--- src/rtl/cache_mem_arbiter.sv ---
// cache_mem_arbiter: shares one cacheline pmem port between icache and dcache, round-robin on ties
//   clk, rst (async active-low)
//   icache_pmem_*  : icache line-fill request / fill data / done
//   dcache_pmem_*  : dcache fill or writeback request / fill data / done
//   pmem_*         : line-aligned request to physical memory and its response
module cache_mem_arbiter #(
    parameter int LINE_W   = 256,
    parameter int ADDR_W   = 32,
    parameter int OFFSET_W = 5
) (
    input  logic              clk,
    input  logic              rst,
    input  logic              icache_pmem_read,
    input  logic [ADDR_W-1:0] icache_pmem_address,
    output logic [LINE_W-1:0] icache_pmem_rdata,
    output logic              icache_pmem_resp,
    input  logic              dcache_pmem_read,
    input  logic              dcache_pmem_write,
    input  logic [ADDR_W-1:0] dcache_pmem_address,
    input  logic [LINE_W-1:0] dcache_pmem_wdata,
    output logic [LINE_W-1:0] dcache_pmem_rdata,
    output logic              dcache_pmem_resp,
    output logic              pmem_read,
    output logic              pmem_write,
    output logic [ADDR_W-1:0] pmem_address,
    output logic [LINE_W-1:0] pmem_wdata,
    input  logic [LINE_W-1:0] pmem_rdata,
    input  logic              pmem_resp
);
    typedef enum logic [1:0] {IDLE, SERVE_I, SERVE_D} state_t;
    state_t            r_state, w_next;
    logic              r_last_d;
    logic              r_write;
    logic [ADDR_W-1:0] r_addr;
    logic [LINE_W-1:0] r_wdata;
    logic              w_ireq, w_dreq, w_grant_i, w_grant_d, w_idle;
    assign w_idle    = r_state == IDLE;
    assign w_ireq    = icache_pmem_read;
    assign w_dreq    = dcache_pmem_read | dcache_pmem_write;
    // on a tie the side that was not granted last wins
    assign w_grant_i = w_idle & w_ireq & (~w_dreq | r_last_d);
    assign w_grant_d = w_idle & w_dreq & (~w_ireq | ~r_last_d);
    always_comb begin
        w_next = r_state;
        if (w_idle)
            w_next = w_grant_i ? SERVE_I : w_grant_d ? SERVE_D : IDLE;
        else if (pmem_resp)
            w_next = IDLE;
    end
    always_ff @(posedge clk or negedge rst) begin
        if (!rst) begin
            r_state  <= IDLE;
            r_last_d <= 1'b0;
            r_write  <= 1'b0;
            r_addr   <= '0;
            r_wdata  <= '0;
        end else begin
            r_state <= w_next;
            if (w_grant_i) begin
                r_last_d <= 1'b0;
                r_write  <= 1'b0;
                r_addr   <= {icache_pmem_address[ADDR_W-1:OFFSET_W], {OFFSET_W{1'b0}}};
                r_wdata  <= '0;
            end else if (w_grant_d) begin
                r_last_d <= 1'b1;
                // read+write together is tolerated; the writeback wins
                r_write  <= dcache_pmem_write;
                r_addr   <= {dcache_pmem_address[ADDR_W-1:OFFSET_W], {OFFSET_W{1'b0}}};
                r_wdata  <= dcache_pmem_wdata;
            end
        end
    end
    assign pmem_read         = ~w_idle & ~r_write;
    assign pmem_write        = ~w_idle & r_write;
    assign pmem_address      = r_addr;
    assign pmem_wdata        = r_wdata;
    assign icache_pmem_resp  = (r_state == SERVE_I) & pmem_resp;
    assign dcache_pmem_resp  = (r_state == SERVE_D) & pmem_resp;
    assign icache_pmem_rdata = pmem_rdata;
    assign dcache_pmem_rdata = pmem_rdata;
endmodule

--- config.mk ---
export PLATFORM = ihp-sg13g2
export DESIGN_NAME = cache_mem_arbiter
export DESIGN_NICKNAME = d
export VERILOG_FILES = /design/src/rtl/cache_mem_arbiter.sv
export SDC_FILE = /design/constraint.sdc
export NUM_CORES = 1
export LEC_CHECK = 0
export BUFFER_PORTS_ARGS = -buffer_cell sg13g2_buf_2
export CORE_AREA = 18 18 452 455
export DETAILED_ROUTE_END_ITERATION = 6
export DIE_AREA = 0 0 470 473
export PLACE_DENSITY_LB_ADDON = 0.3
export SLEW_MARGIN = 20
export SYNTH_ARGS = -nofsm -noshare
export SYNTH_HDL_FRONTEND = slang
export SYNTH_SLANG_ARGS = --single-unit
--- constraint.sdc ---
create_clock -name clk -period 2.8 [get_ports clk]
set_input_delay 0 -clock clk [delete_from_list [all_inputs] [get_ports clk]]
set_output_delay 0 -clock clk [all_outputs]
set_load 0.02 [all_outputs]
==> metrics.txt, run 1 <==
Max-slew headroom 0.793; Placer Congestion 0.596; Setup CP Type reg -> reg; Syn Inst Count roughly 1700; Worst setup EP type flop; Setup Total Neg Slack 0 ns; Syn Area/Cell about 15 µm²; Syn-to-layout area delta 35.1%; DRT Wirelength between 100 and 150 mm; post-DR vias/cell 5.50; Root Driver buf_16; final setup vio count 0; Worst Path Buf+Inv 3; Clock Tree Buf Depth 3; Synth area leader dfrbpq_1; htree depth 3; CP top delay family buffers and inverters; Total GRT Usage 0.0576; Pins Over Slew Limit 0; final hold vios 0; critical path depth in cells 7; clock-pin slew on the worst setup and hold paths 0.03 ns; Post-synth top flop dfrbpq_1; PnR worst setup slack 0.673 ns; CTS buffer count 45; postcts setup bufs 0; clock sinks 287; Yosys reg bits 287; Worst Hold Class in -> out; Ys Warns 1; slowest CP cell nand3_1; Initial Utilization 0.137; unrepaired setup endpoints after global routing no; Detailed Place HPWL roughly 84 mm; Setup crit start r_state[0]; Horiz. Die Dim approximately 470 µm; max_cap viols 0; worst r2r path cells 7; TritonCTS clock tree done; die area 0.222 mm²; Peak VDD IR 0.00667 V; fmax 0.470 GHz; Worst R2R End pmem_address[16]; cell leakage power approximately 9.8 µW; top cells by area, synth dfrbpq_1 (54%), buf_1 (15%), o21ai_1 (8.6%); crit path capture pmem_address[16]; period utilization 0.760; vias in the first global route 13600; Die Ht 473 µm; crit-path max FO 8; Synth cell types 22; Critical Path AT about 2.3 ns; drt first pass iters 4; initial antenna violation count 5; IO Port Bufs approximately 600; Yosys top cell area share 0.545; pre-CTS WS between 0.9 and 1 ns; slew at the pin closest to its max-slew limit 0.520 ns; pwr/cell area 530 mW/mm²; vias around 12000; share of layout cells above drive strength 1 0.296; WP data required about 3.0 ns; critical path cell sequence nor2_2, nand3_1, buf_1, buf_1, mux2_1, mux2_1, dlygate4sd3_1; register area share after synthesis 0.545; R2R Setup Slk 0.67 ns; initial DRC count between 400 and 500; startpoint types flop; outcome finished, final reports clean; DRT antenna net count 0; area of the core 0.188 mm²; row cnt ~120; detailed-route wire length per cell 45.5 µm; global-route wire length before repair roughly 140 mm; final net count approximately 2800; Syn Std Cell Area between 0.02 and 0.03 mm²; clk_skew ~0.0059 ns; Worst-Skew Late Latency 0.29 ns; fin crit period roughly 2.1 ns; Remaining Overflow, GRT 0; Critical R2R Launch r_state[0]; tap cells 0; Post-CTS Resized 0; cell with the most instances after synthesis buf_1; largest net degree at the start of global routing 9; n_diodes 0; top post-synthesis cells by count buf_1 (518), dfrbpq_1 (287), nand2_1 (272); DRC viols 0; I/O pins between 1000 and 1500; CP peak stage delay 0.47 ns; max-fanout violation count 0
flip-flops by register name (all words and copies together) (netlist names):
name	count
r_write	1
r_state	2
pmem_address	27
r_last_d	1
pmem_wdata	256
power breakdown:
| part | total [µW] | internal (µW) | switching (µW) |
|---|---|---|---|
| Sequential | 8480 | 7930 | 550 |
| Clock | 3980 | 2550 | 1420 |
| Combinational | 6020 | 2440 | 3590 |
how the worst min path moves through the flow:
stage | startpoint | endpoint | cells after the start
floorplan | pmem_resp | r_state[1] | 1
global placement | pmem_rdata[166] | dcache_pmem_rdata[166] | 0
global route | pmem_rdata[240] | icache_pmem_rdata[240] | 0
detailed placement | pmem_rdata[166] | dcache_pmem_rdata[166] | 0
finish | pmem_rdata[136] | dcache_pmem_rdata[136] | 0
CTS | pmem_rdata[166] | dcache_pmem_rdata[166] | 0
worst reg2reg max path, stage delays in order, from the launching register on:
cell	delay [ns]
dfrbpq_1	0.20
nor2_2	0.15
nand3_1	0.47
buf_1	0.30
buf_1	0.22
mux2_1	0.16
mux2_1	0.11
dlygate4sd3_1	0.38
layout make-up:
| class | count | area (µm²) |
|---|---|---|
| Clock inverter | 1 | 5.44 |
| Tie cell | 5 | 36.3 |
| Fill cell | 13500 | 154000 |
| Sequential cell | 287 | 14100 |
| Multi-Input combinational cell | 598 | 5440 |
| Timing Repair Buffer | 1069 | 11800 |
| Inverter | 246 | 1340 |
| Clock buffer | 49 | 2220 |
metal layers:
metal | track usage | wire length, µm | up-vias
Metal5 | 0.000894 | 552 | -
Metal4 | 0.0144 | 5930 | 44
Metal3 | 0.0966 | 47500 | 413
Metal2 | 0.122 | 48600 | 5909
Metal1 | - | - | 6035
placed cells by master (no fill, tap or decap):
cell type | Yosys | final
buf_2 | 18 | 614
dlygate4sd3_1 | 0 | 315
dfrbpq_1 | 287 | 287
nand2_1 | 272 | 272
inv_1 | 246 | 247
o21ai_1 | 245 | 245
buf_1 | 518 | 137
mux2_1 | 54 | 54
buf_16 | 1 | 49
a21oi_1 | 15 | 15
tielo | 1 | 5
and3_1 | 2 | 2
a21o_1 | 2 | 2
buf_8 | 36 | 2
nor2_2 | 1 | 1
nor2_1 | 1 | 1
nor2b_1 | 1 | 1
nor3_1 | 1 | 1
or2_1 | 1 | 1
nand3_1 | 1 | 1
and2_1 | 1 | 1
a22oi_1 | 1 | 1
buf_4 | 11 | 1
logic make-up after synthesis:
group | after synthesis | share of synthesized area
mux | 54 | 0.0379
other cells | 1 | 0.000281
flops | 287 | 0.545
compound gates | 263 | 0.0928
buf+inv | 830 | 0.245
simple gates | 281 | 0.0799
per-stage QoR:
step           utilization  power, µW  area [µm²]  cells  hold slack (ns)
2_1_floorplan            -      12100       25800   1720           0.0738
5_1_grt              0.185      19500       34900   2255         0.000192
3_3_place_gp         0.146      14100       27500   1890         0.000108
6_report             0.185      18500       34900   2255        0.0000220
4_1_cts              0.185      18700       34900   2254         0.000108
3_5_place_dp         0.146      14100       27500   1890         0.000108
timing repair:
item,in CTS,in global routing
endpoints found under the setup margin,0,0
hold buffers,314,1
endpoints found under the hold margin,287,1
(Power assumes the default switching activity.)
==> run 2: changes to the inputs <==
- ABC_AREA: not set -> 1
- CORE_AREA: 18 18 452 455 -> 18 18 456 459
- DIE_AREA: 0 0 470 473 -> 0 0 474 477
- clock period: 2.8 -> 2.1 ns (I/O delays scaled with it)
==> run 2 against run 1 <==
Net effect: combinational power grew 40%; final cell count grew 6.1%; utilization is 0.051 points lower; total power grew 36%; clock power increased by 32%; global-route usage up 0.16 points; clock skew up 0.022 ns.
==> metrics.txt, run 2 <==
row cnt 116 (+0.87%); Total GRT Usage 0.0591 (+0.00156); n_diodes 0 (unchanged); max-fanout violation count 0 (unchanged); Worst Path Buf+Inv 4 (+1); largest net degree at the start of global routing 9 (unchanged); Initial Utilization 0.137 (+0.000247); Setup CP Type reg -> reg; clock-pin slew on the worst setup and hold paths 0.03 ns (about the same); slowest CP cell dlygate4sd3_1; Setup crit start r_state[0]; DRT Metal2 WL 47.9 mm (-1.5%); main combinational cell family by area after synthesis buffers and inverters; DRC viols 0 (unchanged); Yosys reg bits 287 (unchanged); area share of xor/xnor cells in the synthesized design 0 (unchanged); I/O pins 1386 (unchanged); Critical Path AT 2.02 ns (-0.27 ns); Post-synth top flop dfrbpq_1; fmax 0.540 GHz (+15%); drt first pass iters 4 (unchanged); period utilization 0.881 (+0.122); DRT antenna net count 0 (unchanged); Root Driver buf_16; fin cells 2393 (+6.1%); Worst Hold Class in -> out; tap cells 0 (unchanged); WP data required 2.27 ns (-0.70 ns); Remaining Overflow, GRT 0 (unchanged); Critical R2R Launch r_state[0]; Peak VDD IR 0.0117 V (+76%); mux contribution to synthesized area 0 (-0.0379); clk_skew 0.0283 ns (+0.0224 ns); Syn-to-layout area delta 34.4%; Placer Congestion 0.546 (-8.4%); Worst setup EP type flop; top cells by area, synth dfrbpq_1 (53%), buf_1 (14%), nand2_1 (9.8%); CP top delay family buffers and inverters; commonest non-fill, non-tap cells in the layout buf_2 (611), nand2_1 (356), dlygate4sd3_1 (312); outcome finished, final reports clean; detailed-route wire length per cell 44.8 µm (-1.5%); Total Power 25100 µW (+36%); final net count 2972 (+4.9%); cell leakage power 10.0 µW (+1.8%); critical path cell sequence nor3_2, buf_1, buf_1, buf_1, nand3_1, nand2_1, dlygate4sd3_1, nand2_1, nand2_1; TritonCTS clock tree done; simple-gate area share of the yosys netlist 0.125 (+0.0451); Clock Tree Buf Depth 3 (unchanged); Ys Warns 1 (unchanged); post-synthesis compound-gate area fraction 0.0895 (-0.00325); crit-path max FO 8 (unchanged); DRT Wirelength 107 mm (+4.6%); Synth cell types 18 (-18%); Syn Std Cell Area 0.0264 mm² (+2.1%); vias in the first global route 14400 (+5.8%); fin crit period 1.85 ns (-0.276 ns); pwr/cell area 710 mW/mm² (+34%); post-DR vias/cell 5.41 (-1.7%); Detailed Place HPWL 90.4 mm (+8.1%); Max-slew headroom 0.878 (+0.0853); CTS buffer count 45 (unchanged); Syn Inst Count 1837 (+7.1%); Metal4 WL 2.11 mm (-64%); most common cell after layout, fill and taps aside buf_2; Worst-Skew Late Latency 0.30 ns (about the same); die area 0.226 mm² (+1.7%); initial antenna violation count 1 (-4); Largest register FFs 256 (unchanged); HP Start pmem_rdata[227]; Horiz. Die Dim 474 µm (+0.85%); clock sinks 287 (unchanged); final setup vio count 0 (unchanged); area of the core 0.192 mm² (+1.9%); DR WL Metal3 53.3 mm (+12%); startpoint types flop; Die Ht 477 µm (+0.85%); Hold Buf Count CTS 312 (-0.64%); cell with the most instances after synthesis buf_1; final hold vios 0 (unchanged); max_cap viols 0 (unchanged); share of layout cells above drive strength 1 0.287 (-0.00912); Yosys top cell area share 0.534 (-0.0110); Pins Over Slew Limit 0 (unchanged); Fillers 13800 (+2.1%); global-route wire length before repair 140 mm (+3.5%); placed cell count 2031 (+7.5%); CP peak stage delay 0.37 ns (-0.10 ns); Post-CTS Resized 0 (unchanged); initial DRC count 518 (+5.3%); unrepaired setup endpoints after global routing no; postcts setup bufs 0 (unchanged); IO Port Bufs 602 (unchanged); slew at the pin closest to its max-slew limit 0.306 ns (-0.214 ns); register area share after synthesis 0.534 (-0.0110); hold_ws 0.0000220 ns (+0.0000000128 ns); top post-synthesis cells by count buf_1 (520), nand2_1 (356), dfrbpq_1 (287); vias 12900 (+4.3%); htree depth 3 (unchanged); Synth area leader dfrbpq_1; Syn Area/Cell 14.3 µm² (-4.7%); Setup Total Neg Slack 0 ns (unchanged)
[run 2: changes by cell type after synthesis, moves of 14 or more]
cell,previous run,this run
a21oi_1,15,0
buf_2,18,4
buf_4,11,33
inv_1,246,263
mux2_1,54,0
nand2_1,272,356
nand2_2,0,14
nand3_1,1,55
o21ai_1,245,260
[run 2: metrics by stage]
| step | cell area, µm² | util | setup slack (ns) |
|---|---|---|---|
| CTS | 35400 | 0.185 | 0.211 |
| detailed placement | 28100 | 0.146 | 0.418 |
| global placement | 28100 | 0.146 | 0.462 |
| floorplan | 26400 | - | 1.17 |
| global route | 35400 | 0.185 | 0.0689 |
| finish | 35400 | 0.185 | 0.250 |
[run 2: layout make-up]
type,instances,area (µm²),share of cell area
sequential,287,14100,0.397
timing repair buffer,1095,12000,0.339
clock inverter,1,5.44,0.000154
multi-input combinational,691,5650,0.160
clock buffer,49,2220,0.0627
inverter,265,1450,0.0409
tie,5,36.3,0.00102
[run 2: per-layer routing]
metal | vias to the layer above | track usage | part of all wire
Metal1 | 6405 | - | -
Metal2 | 6183 | 0.119 | 0.45
Metal3 | 265 | 0.107 | 0.50
Metal4 | 84 | 0.00191 | 0.020
Metal5 | - | 0.00843 | 0.038
[run 2: worst paths after layout]
| path | endpoint | slack (ns) | depth (start not counted) |
|---|---|---|---|
| max | pmem_address[9] | 0.25 | 9 |
| min | dcache_pmem_rdata[227] | 0.00002 | 0 |
| max reg2reg | pmem_address[9] | 0.25 | 9 |
| min reg2reg | pmem_wdata[34] | 0.29 | 2 |
| max in group asynchronous | pmem_wdata[50] | 1.36 | 5 |
| min in group asynchronous | pmem_wdata[99] | 0.12 | 2 |
[run 2: power breakdown]
group | switching [µW] | internal, µW
combinational | 5310 | 3110
sequential | 752 | 10700
clock | 1850 | 3400
total | 7920 | 17200
[run 2: logic make-up after synthesis]
group                  after synthesis
buffers and inverters              858
AND/OR/NAND/NOR                    431
flip-flops                         287
AO/OA/AOI/OAI                      260
other                                1
==> run 3: changes to the inputs <==
- ABC_AREA: 1 -> not set
- CORE_AREA: 18 18 456 459 -> 18 18 460 463
- DIE_AREA: 0 0 474 477 -> 0 0 478 481
==> run 3 against run 2 <==
Net effect: critical path depth is 1 lower; count of clock-buffer cells in the layout increased by 2; sequential share of layout area rose by 0.52 points; design area down 1.3%; clock power up 2%; register-to-register slack improved by 0.04 ns; sequential cell count unchanged; die area grew 1.7%; clock skew down 0.016 ns; critical path type unchanged.
==> metrics.txt, run 3 (synthesis gave the netlist of run 1 again) <==
Remaining Overflow, GRT 0 (unchanged); TritonCTS clock tree done; pre-CTS WS 0.582 ns (+0.164 ns); startpoint types flop; final net count 2833 (-4.7%); Total GRT Usage 0.0566 (-0.00258); Clock Tree Buf Depth 3 (unchanged); clock-pin slew on the worst setup and hold paths 0.03 ns (about the same); final setup vio count 0 (unchanged); initial antenna violation count 4 (+3); clock sinks 287 (unchanged); tap cells 0 (unchanged); DRT antenna net count 0 (unchanged); Worst-Skew Late Latency 0.29 ns (about the same); CP peak stage delay 0.38 ns (about the same); final core occ 0.179 (-0.00550); Sw Pwr 7410 µW (-6.4%); Post-CTS Resized 0 (unchanged); Syn-to-layout area delta 35.4%; fin crit period 1.81 ns (-0.0397 ns); fmax 0.552 GHz (+2.2%); area occupied by multi-input gates 0.00544 mm² (-3.8%); die area 0.230 mm² (+1.7%); largest net degree at the start of global routing 9 (unchanged); Worst Hold Class in -> out; Root Driver buf_16; hold_ws 0.0000220 ns (-0.00000000610 ns); most common cell after layout, fill and taps aside buf_2; sequential share of power 0.455 (about the same); Setup Total Neg Slack 0 ns (unchanged); Pins Over Slew Limit 0 (unchanged); pwr/cell area 709 mW/mm² (-0.15%); CTS buffer count 46 (+2.2%); period utilization 0.862 (-0.0189); Die Ht 481 µm (+0.84%); slew at the pin closest to its max-slew limit 0.348 ns (+0.0414 ns); Setup CP Type reg -> reg; Worst setup EP type flop; DRC viols 0 (unchanged); DRT Wirelength 105 mm (-2.5%); critical path cell sequence nor2_2, nand3_1, buf_2, buf_1, buf_1, mux2_1, mux2_1, dlygate4sd3_1; vias 12200 (-5.3%); commonest non-fill, non-tap cells in the layout buf_2 (620), dlygate4sd3_1 (312), dfrbpq_1 (287); htree depth 3 (unchanged); initial DRC count 473 (-8.7%); placed cell count 1891 (-6.9%); slowest CP cell dlygate4sd3_1; Largest register FFs 256 (unchanged); I/O pins 1386 (unchanged); IO Port Bufs 602 (unchanged); postcts setup bufs 0 (unchanged); detailed-route wire length per cell 46.4 µm (+3.4%); crit-path max FO 8 (unchanged); outcome finished, final reports clean; max_cap viols 0 (unchanged); final hold vios 0 (unchanged); clk_skew 0.0119 ns (-0.0164 ns); area of the core 0.195 mm² (+1.7%); Placer Congestion 0.552 (+1.0%); Fillers 14100 (+2.5%); share of layout cells above drive strength 1 0.301 (+0.0146); Max-slew headroom 0.861 (-0.0165); Initial Utilization 0.132 (-0.00508); post-DR vias/cell 5.43 (+0.42%); Horiz. Die Dim 478 µm (+0.84%); clock network power share 0.217 (+0.008); fin cells 2256 (-5.7%); drt first pass iters 4 (unchanged); Hold Buf Count CTS 312 (unchanged); max-fanout violation count 0 (unchanged); register area 0.0141 mm² (unchanged); Peak VDD IR 0.00869 V (-26%); Critical Path AT 1.98 ns (-0.04 ns); row cnt 117 (+0.86%); WP data required 2.27 ns (about the same); cell leakage power 10.3 µW (+2.2%); Sw Ratio 0.299 (-0.0157); Power Internal 17400 µW (+0.83%); PnR worst setup slack 0.289 ns (+0.0397 ns); unrepaired setup endpoints after global routing no; Detailed Place HPWL 86.6 mm (-4.2%); vias in the first global route 13500 (-6.2%); Comb pwr share 0.328 (-0.007); global-route wire length before repair 137 mm (-2.4%)
==> run 3: cell types whose count changed in the layout (fill, tap and decap cells not counted), moves of 2 or more <==
cell and change:
antennanp +2, nand2_2 -14, buf_2 +9, a21o_1 +2, buf_1 -36, a21oi_1 +15, nand2_1 -84, o21ai_1 -15
nand3_1 -54, mux2_1 +54, inv_1 -18, and3_1 +2
==> run 3: worst max-delay path: cells and delay by family (launching register included) <==
family | cells | cell delay (ns)
flip-flops | 1 | 0.20
multiplexers | 2 | 0.28
buffers and inverters | 4 | 0.89
AND/OR/NAND/NOR | 2 | 0.32
==> run 3: per-layer routing <==
metal / up-vias / GRT usage / wire length, µm
Metal1: 6051 / - / -
Metal3: 334 / 0.0975 / 49700
Metal4: 22 / 0.0143 / 5860
Metal2: 5841 / 0.116 / 48100
Metal5: - / 0.00144 / 971
==> run 3: layout make-up <==
cell class                      count  share of cell area
Tie cell                            5             0.00104
Inverter                          246              0.0383
Timing Repair Buffer             1067               0.337
Sequential cell                   287               0.402
Clock buffer                       51              0.0655
Antenna cell                        2            0.000311
Multi-Input combinational cell    598               0.155
==> run 3: worst paths after layout <==
kind | start | slack [ns] | end | depth (start not counted)
worst min register to register | pmem_wdata[123] | 0.28 | pmem_wdata[123] | 2
max in group asynchronous | rst | 1.29 | pmem_wdata[212] | 5
min in group asynchronous | rst | 0.12 | pmem_wdata[232] | 3
worst min-delay path | pmem_rdata[34] | 0.00002 | icache_pmem_rdata[34] | 0
worst max register to register | r_state[0] | 0.29 | pmem_address[18] | 8
worst max-delay path | r_state[0] | 0.29 | pmem_address[18] | 8
==> run 3: power groups by stage <==
stage,clock network [µW],registers (µW),logic [µW]
after floorplan,0,12400,3690
after global placement,0,11300,7530
after detailed placement,0,11400,7490
after CTS,5500,11300,8270
after global routing,5740,11500,8860
final,5380,11300,8120
==> run 3: stage by stage <==
stage | total power (µW) | cell area, µm²
after floorplan | 16100 | 25800
after global placement | 18900 | 27600
after detailed placement | 18800 | 27600
after CTS | 25100 | 35000
after global routing | 26100 | 35000
final | 24800 | 35000
